File: src/rtl/hazard_ctrl.sv
// Pipeline hazard controller: shadows EX/MEM destination records and drives forwarding,
// load-use stalls, bubbles, branch flushes and freeze. Optional macro: HAZARD_FWD_EN (forwarding).
module hazard_ctrl #(
    parameter int RA_W  = 5,
    parameter int CNT_W = 32
) (
    input  logic             clk,
    input  logic             rst,
    input  logic             id_valid,
    input  logic [1:0]       hazard_optype,
    input  logic             rs1use,
    input  logic             rs2use,
    input  logic [RA_W-1:0]  rs1_addr,
    input  logic [RA_W-1:0]  rs2_addr,
    input  logic [RA_W-1:0]  rd_addr,
    input  logic             Branch,
    input  logic             mem_stall,
    output logic             stall_pc,
    output logic             stall_ifid,
    output logic             bubble_idex,
    output logic             flush_ifid,
    output logic             freeze,
    output logic [1:0]       forward_rs1,
    output logic [1:0]       forward_rs2,
    output logic [CNT_W-1:0] stall_count,
    output logic [CNT_W-1:0] flush_count
);

    localparam logic [1:0] OP_NONE = 2'b00;
    localparam logic [1:0] OP_ALU  = 2'b01;
    localparam logic [1:0] OP_LOAD = 2'b10;

    // The regfile writes before it reads, so nothing past MEM affects any output
    // and the WB record is not kept.
    logic [1:0]      ex_type_p0;
    logic [RA_W-1:0] ex_rd_p0;
    logic [1:0]      mem_type_p1;
    logic [RA_W-1:0] mem_rd_p1;

    logic rs1_hit_ex, rs2_hit_ex, rs1_hit_mem, rs2_hit_mem;
    logic hazard, dep_stall;

    function automatic logic is_writer(input logic [1:0] t, input logic [RA_W-1:0] rd);
        return ((t == OP_ALU) || (t == OP_LOAD)) && (rd != '0);
    endfunction

`ifdef HAZARD_FWD_EN
    localparam logic [1:0] FWD_RF      = 2'b00;
    localparam logic [1:0] FWD_EX_ALU  = 2'b01;
    localparam logic [1:0] FWD_MEM_ALU = 2'b10;
    localparam logic [1:0] FWD_MEM_LD  = 2'b11;

    function automatic logic [1:0] fwd_sel(input logic hit_ex, input logic [1:0] ex_t,
                                           input logic hit_mem, input logic [1:0] mem_t);
        if (hit_ex && ex_t == OP_ALU)         return FWD_EX_ALU;
        else if (hit_mem && mem_t == OP_ALU)  return FWD_MEM_ALU;
        else if (hit_mem && mem_t == OP_LOAD) return FWD_MEM_LD;
        else                                  return FWD_RF;
    endfunction
`endif

    always_comb begin
        rs1_hit_ex  = rs1use && (rs1_addr == ex_rd_p0)  && is_writer(ex_type_p0, ex_rd_p0);
        rs2_hit_ex  = rs2use && (rs2_addr == ex_rd_p0)  && is_writer(ex_type_p0, ex_rd_p0);
        rs1_hit_mem = rs1use && (rs1_addr == mem_rd_p1) && is_writer(mem_type_p1, mem_rd_p1);
        rs2_hit_mem = rs2use && (rs2_addr == mem_rd_p1) && is_writer(mem_type_p1, mem_rd_p1);
`ifdef HAZARD_FWD_EN
        hazard = (rs1_hit_ex || rs2_hit_ex) && (ex_type_p0 == OP_LOAD);
`else
        // Without bypass paths every dependency on EX or MEM must wait for WB.
        hazard = rs1_hit_ex || rs2_hit_ex || rs1_hit_mem || rs2_hit_mem;
`endif
        dep_stall = id_valid && hazard;
    end

    always_comb begin
        stall_pc    = 1'b0;
        stall_ifid  = 1'b0;
        bubble_idex = 1'b0;
        flush_ifid  = 1'b0;
        freeze      = 1'b0;
        forward_rs1 = 2'b00;
        forward_rs2 = 2'b00;
        if (!rst) begin
            freeze = mem_stall;
            if (mem_stall) begin
                stall_pc   = 1'b1;
                stall_ifid = 1'b1;
            end else begin
                stall_pc    = dep_stall;
                stall_ifid  = dep_stall;
                bubble_idex = dep_stall;
                // A branch under stall has stale operands; it is resolved on the retry.
                flush_ifid  = id_valid && Branch && !dep_stall;
            end
`ifdef HAZARD_FWD_EN
            forward_rs1 = fwd_sel(rs1_hit_ex, ex_type_p0, rs1_hit_mem, mem_type_p1);
            forward_rs2 = fwd_sel(rs2_hit_ex, ex_type_p0, rs2_hit_mem, mem_type_p1);
`endif
        end
    end

    // ID -> EX (p0) -> MEM (p1) slot advance and performance counters
    always_ff @(posedge clk) begin
        if (rst) begin
            ex_type_p0  <= OP_NONE;
            ex_rd_p0    <= '0;
            mem_type_p1 <= OP_NONE;
            mem_rd_p1   <= '0;
            stall_count <= '0;
            flush_count <= '0;
        end else begin
            if (!freeze) begin
                mem_type_p1 <= ex_type_p0;
                mem_rd_p1   <= ex_rd_p0;
                if (id_valid && !bubble_idex) begin
                    ex_type_p0 <= hazard_optype;
                    ex_rd_p0   <= rd_addr;
                end else begin
                    ex_type_p0 <= OP_NONE;
                    ex_rd_p0   <= '0;
                end
            end
            if (stall_pc)   stall_count <= stall_count + CNT_W'(1);
            if (flush_ifid) flush_count <= flush_count + CNT_W'(1);
        end
    end

endmodule
File: config.mk
export PLATFORM = ihp-sg13g2
export DESIGN_NAME = hazard_ctrl
export DESIGN_NICKNAME = d
export VERILOG_FILES = /design/src/rtl/hazard_ctrl.sv
export SDC_FILE = /design/constraint.sdc
export NUM_CORES = 1
export LEC_CHECK = 0
export BUFFER_PORTS_ARGS = -buffer_cell sg13g2_buf_2
export CAP_MARGIN = 10
export CORE_ASPECT_RATIO = 1.25
export CORE_MARGIN = 24
export CORE_UTILIZATION = 25
export CTS_CLUSTER_SIZE = 5
export DETAILED_ROUTE_END_ITERATION = 10
export PLACE_DENSITY_LB_ADDON = 0.15
export SKIP_CTS_REPAIR_TIMING = 1
export SLEW_MARGIN = 20
export SYNTH_ARGS = -nofsm -noshare
export SYNTH_HDL_FRONTEND = slang
export SYNTH_SLANG_ARGS = --single-unit
File: constraint.sdc
create_clock -name clk -period 2.01 [get_ports clk]
set_clock_uncertainty 0.05 [all_clocks]
set_input_delay 0.1005 -clock clk [delete_from_list [all_inputs] [get_ports clk]]
set_output_delay 0.1005 -clock clk [all_outputs]
set_load 0.01 [all_outputs]
# After elaboration in Yosys (flattened, before gate mapping)
# Cells that the tools add are included.
# op_classes
shifts,0
n_mux,9
reduce_logical,23
n_lt_le_gt_ge,0
n_mul,0
n_eq_ne,8
n_div,0
addsub,2
bitwise_logic,0
# op_table
op,count
$add 32x1->32 const B,2
$eq 5x5->1,4
$logic_and 1x1->1,14
$reduce_bool 5->1,2
$mux 1,7
$logic_or 1x1->1,5
$mux 5,1
$eq 2x1->1 const B,2
$eq 2x2->1 const B,2
$logic_not 1->1,2
$mux 2,1
# word_totals
n_memories,0
output_inout_bits,73
in_bits,24
ramBits,0
latchBits,0
register_bits,78
mem_bits_ro,0
elab_cells,48

# Longest topological paths before layout
# depth
ltp_word,13
ltp_mapped,10
ltp_nobuf,7

# Worst setup path before layout
# No wires, ideal clock.
# synth_timing
kind,register -> register
start,register stall_count[8]
end,register stall_count[23]
required_time_ps,1842
period_less_slack_ps,1502
setup_time_ps,118
setup_slack_ps,508
arrival_ps,1334
stages_incl_launch_ff,11
path_buffers,3
cell_sequence,dfrbpq_1 > and4_1 > and3_1 > buf_2 > nand4_1 > o21ai_1 > or2_1 > buf_2 > buf_4 > nand3_1 > mux2_1
# synth_between
elab_chain_cells,1
# synth_lines
element,line_no,text
start: declaration,25,"output logic [CNT_W-1:0] stall_count,"
start signal: assignment,124,if (stall_pc) stall_count <= stall_count + CNT_W'(1);
$add 32x1->32,124,
# Every way passes these cells.
# A chain may end at the register's enable or synchronous reset.

# Worst setup path after layout
# layout_timing
start,register mem_rd_p1[0]
end,output bubble_idex
# layout_between
elab_chain_cells,8
elab_cells_between_ends,13
cone_classes,eq/ne (2); mux (2); reduce/logical (9)
# layout_lines
element,line_no,text
start: declaration,38,logic [RA_W-1:0] mem_rd_p1;
start signal: assignment,115,mem_rd_p1 <= ex_rd_p0;
$eq 5x5->1 / $reduce_bool 5->1 (equally long branches),"65, 44",
"$logic_and 1x1->1, on equally long branches","65, 44",
$logic_and 1x1->1,65,"rs1_hit_mem = rs1use && (rs1_addr == mem_rd_p1) && is_writer(mem_type_p1, mem_rd_p1);"
$logic_or 1x1->1,71,hazard = rs1_hit_ex || rs2_hit_ex || rs1_hit_mem || rs2_hit_mem;
$logic_or 1x1->1 (*),71,
$logic_and 1x1->1 (*),73,dep_stall = id_valid && hazard;
$mux 1 (*),86,if (mem_stall) begin
$mux 1 (*),84,if (!rst) begin
end: declaration,20,"output logic bubble_idex,"
# Mark *: on every way between the ends. The rest lies on a longest branch, timed or not.

==> impl_metrics.toml <==
[layout]
final_cell_mix = "buf_2 (92), dfrbpq_1 (78), tiehi (78), nor2_1 (56), nor2b_1 (36)"
final_common_cell = "buf_2"
drive_above_1_share_pct = 16.69
syn2layout_area_growth_pct = 26.63
final_nets = 725
fin_cells = 701
utilization_pct = 32.17
antenna_cells = 0

[min_path]
hold_path_class = "in2reg"
worstHoldStart = "rst"

[floorplan]
rows = 53
n_tap_cell = 0
die_y_um = 251.2
core_area_um2 = 32500
die_w_um = 210.6
pin_count = 97
initial_core_util_pct = 25.40
die-area_um2 = 52890

[critical_path]
max_stage_delay_ps = 270
cp_cell_sequence = "xor2_1, nor4_1, a22oi_1, nand2b_1, buf_1, nand2_1, and2_1, buf_2"
end_kind = "output pin"
cpLargestDelayFamily = "simple AND/OR/NAND/NOR gates"
critPathKind = "reg2out"
critPathRequiredTime_ps = 1860
r2r_start = "stall_count[6]$_SDFFE_PP0P_"
cp_num_buf_inv = 2
path_max_fanout = 6
r2r_slack_ps = 240
worstSetupStartpoint = "mem_rd_p1[0]$_SDFFE_PP0N_"
startpoint_type = "register"
slowest_stage = "nand2b_1"
crit_arrival_ps = 1690

[timing]
whs_ps = 45.89
tightest_slew_ps = 328.1
max_freq_mhz = 541.9
finalSetupViolCount = 0
rsz0062_at_grt = "false"
fanout_violations = 1
post-route-period-util_pct = 91.81
slew_headroom_pct = 86.91
finalHoldViolations = 0
setup_tns_ps = 0
slew_violations = 0
fin_crit_ps = 1845

[clock_tree]
clk_path_buf_depth = 2
clk_latency_ps = 300
cts.sinks = 78
ctsRootBufferMaster = "buf_8"
htreeDepth = 4
path_clk_slew_ps = 30
cts_tree = "built"
cts_buffers = 17

[routing]
dr_wl_metal4_um = 170
drc_errors = 0
dr_total_vias = 3811
wl_metal3_um = 8255
via_per_inst = 5.437
first_iter_violations = 132
drt_first_pass_iters = 4
metal2_length_um = 9902
wl_per_cell_um = 26.14
routed_wl_um = 18330
ant_nets = 0

[place]
dp_hpwl_um = 14740
dp.cells = 673
io_buffers = 92
gp_congestion = 0.5303

[power]
swShare_pct = 15.59
ir_drop_uv = 5196
p_leak_uw = 1.422
p_comb_share_pct = 3.7
power.internal_uw = 3371
seqPwrFrac_pct = 53.3
clock_power_share_pct = 43.0
p_per_area_nw_per_um2 = 382.1
p_sw_uw = 622.8
report.power.total_uw = 3995

[synthesis]
yosysSeqAreaShare_pct = 46.28
synthSimpleGateAreaFrac_pct = 28.24
netlist_area_um2 = 8257
synth_compound_area_share_pct = 5.380
synth_comb_area_leader = "simple AND/OR/NAND/NOR gates"
synth-seq-cells = 78
yosys_warnings = 1
synthMuxAreaShare_pct = 7.691
synthXorXnorAreaFrac_pct = 6.680
ys_types = 34
synthCells = 511
synth.avg_cell_area_um2 = 16.16

[run_status]
status = "complete, but fails checks"
violations = "fanout limit"

[grt]
first_global_vias = 3940
grt-ovfl-total = 0
grtUsageTotal_pct = 4.740
antenna_found_initial = 0
grt_pass1_wl_um = 27770
grt_max_degree = 17

[job]
maxCapViolCount = 0
## synth_stat cells
cell type | count | share of area [%]
buf_1 | 28 | 2.5
nor4_1 | 11 | 1.5
nand2b_2 | 1 | 0.18
and2_1 | 19 | 2.1
xor2_1 | 19 | 3.3
a21o_1 | 3 | 0.46
nor3_1 | 7 | 0.77
tiehi | 1 | 0.088
nor3_2 | 1 | 0.20
o21ai_1 | 13 | 1.4
nor2b_1 | 36 | 4.0
or2_1 | 3 | 0.33
buf_8 | 2 | 0.57
nor4_2 | 2 | 0.53
buf_2 | 6 | 0.66
a21oi_1 | 21 | 2.3
a22oi_1 | 9 | 1.2
inv_1 | 23 | 1.5
nand2b_1 | 13 | 1.4
nor2_1 | 58 | 5.1
nand2_1 | 24 | 2.1
tielo | 1 | 0.088
and4_1 | 10 | 1.8
buf_4 | 2 | 0.35
or3_1 | 1 | 0.15
and3_2 | 1 | 0.15
mux2_1 | 35 | 7.7
nand3b_1 | 5 | 0.77
nor2_2 | 1 | 0.13
nand3_1 | 27 | 3.0
and3_1 | 4 | 0.62
xnor2_1 | 19 | 3.3
nand4_1 | 27 | 3.6
dfrbpq_1 | 78 | 46
## registers in the layout, summed over array words and instances, names as in the netlist
register and flops:
ex_type_p0 2, flush_count 32, stall_count 32, mem_type_p1 2, mem_rd_p1 5, ex_rd_p0 5
## worst paths after layout
check / endpoint / depth (start not counted)
worst min register to register: mem_type_p1[1]$_SDFFE_PP0N_ / 2
worst max register to register: stall_count[30]$_SDFFE_PP0P_ / 8
worst min-delay path: stall_count[17]$_SDFFE_PP0P_ / 3
worst max-delay path: bubble_idex / 8
## tightest hold or removal path, stage by stage
cell and delay [ps]:
buf_2 110, nor2_1 50, mux2_1 110
## through the flow
stage                     worst slack (ps)  area (um2)
after CTS                            93.63       10300
after floorplan                      507.8        8838
after global routing                 9.634       10460
final                                164.6       10460
after global placement               218.5        9542
after detailed placement             210.4        9542
## per-layer routing
metal   track usage [%]  vias up  part of all wire, %
Metal5                0        -                    0
Metal4                0        0                 0.93
Metal3            7.708       37                   45
Metal2            11.70     1674                   54
Metal1                -     2100                    -
## area by class of cell
cell class	count	area [um2]
Sequential cell	78	3821
Clock inverter	2	10.89
Tie cell	82	595.1
Clock buffer	17	749.3
Inverter	23	125.2
Multi-Input combinational cell	370	3970
Timing Repair Buffer	129	1185
Fill cell	2189	22050
## cell families after synthesis
logic type                after synthesis
DFF                                    78
muxes                                  35
xor gates and xnor gates               38
AOI/OAI and AO/OA                      46
buffers and inverters                  61
and+or+nand+nor                       251
other                                   2
## power by group through the flow
stage / combinational [uW] / sequential, uW / clock [uW]
floorplan: 90.4 / 2140 / 0
global placement: 136 / 2150 / 0
detailed placement: 136 / 2150 / 0
CTS: 136 / 2130 / 1770
global route: 168 / 2130 / 1840
finish: 148 / 2130 / 1720
No activity file was read; power rests on OpenSTA's default activity.
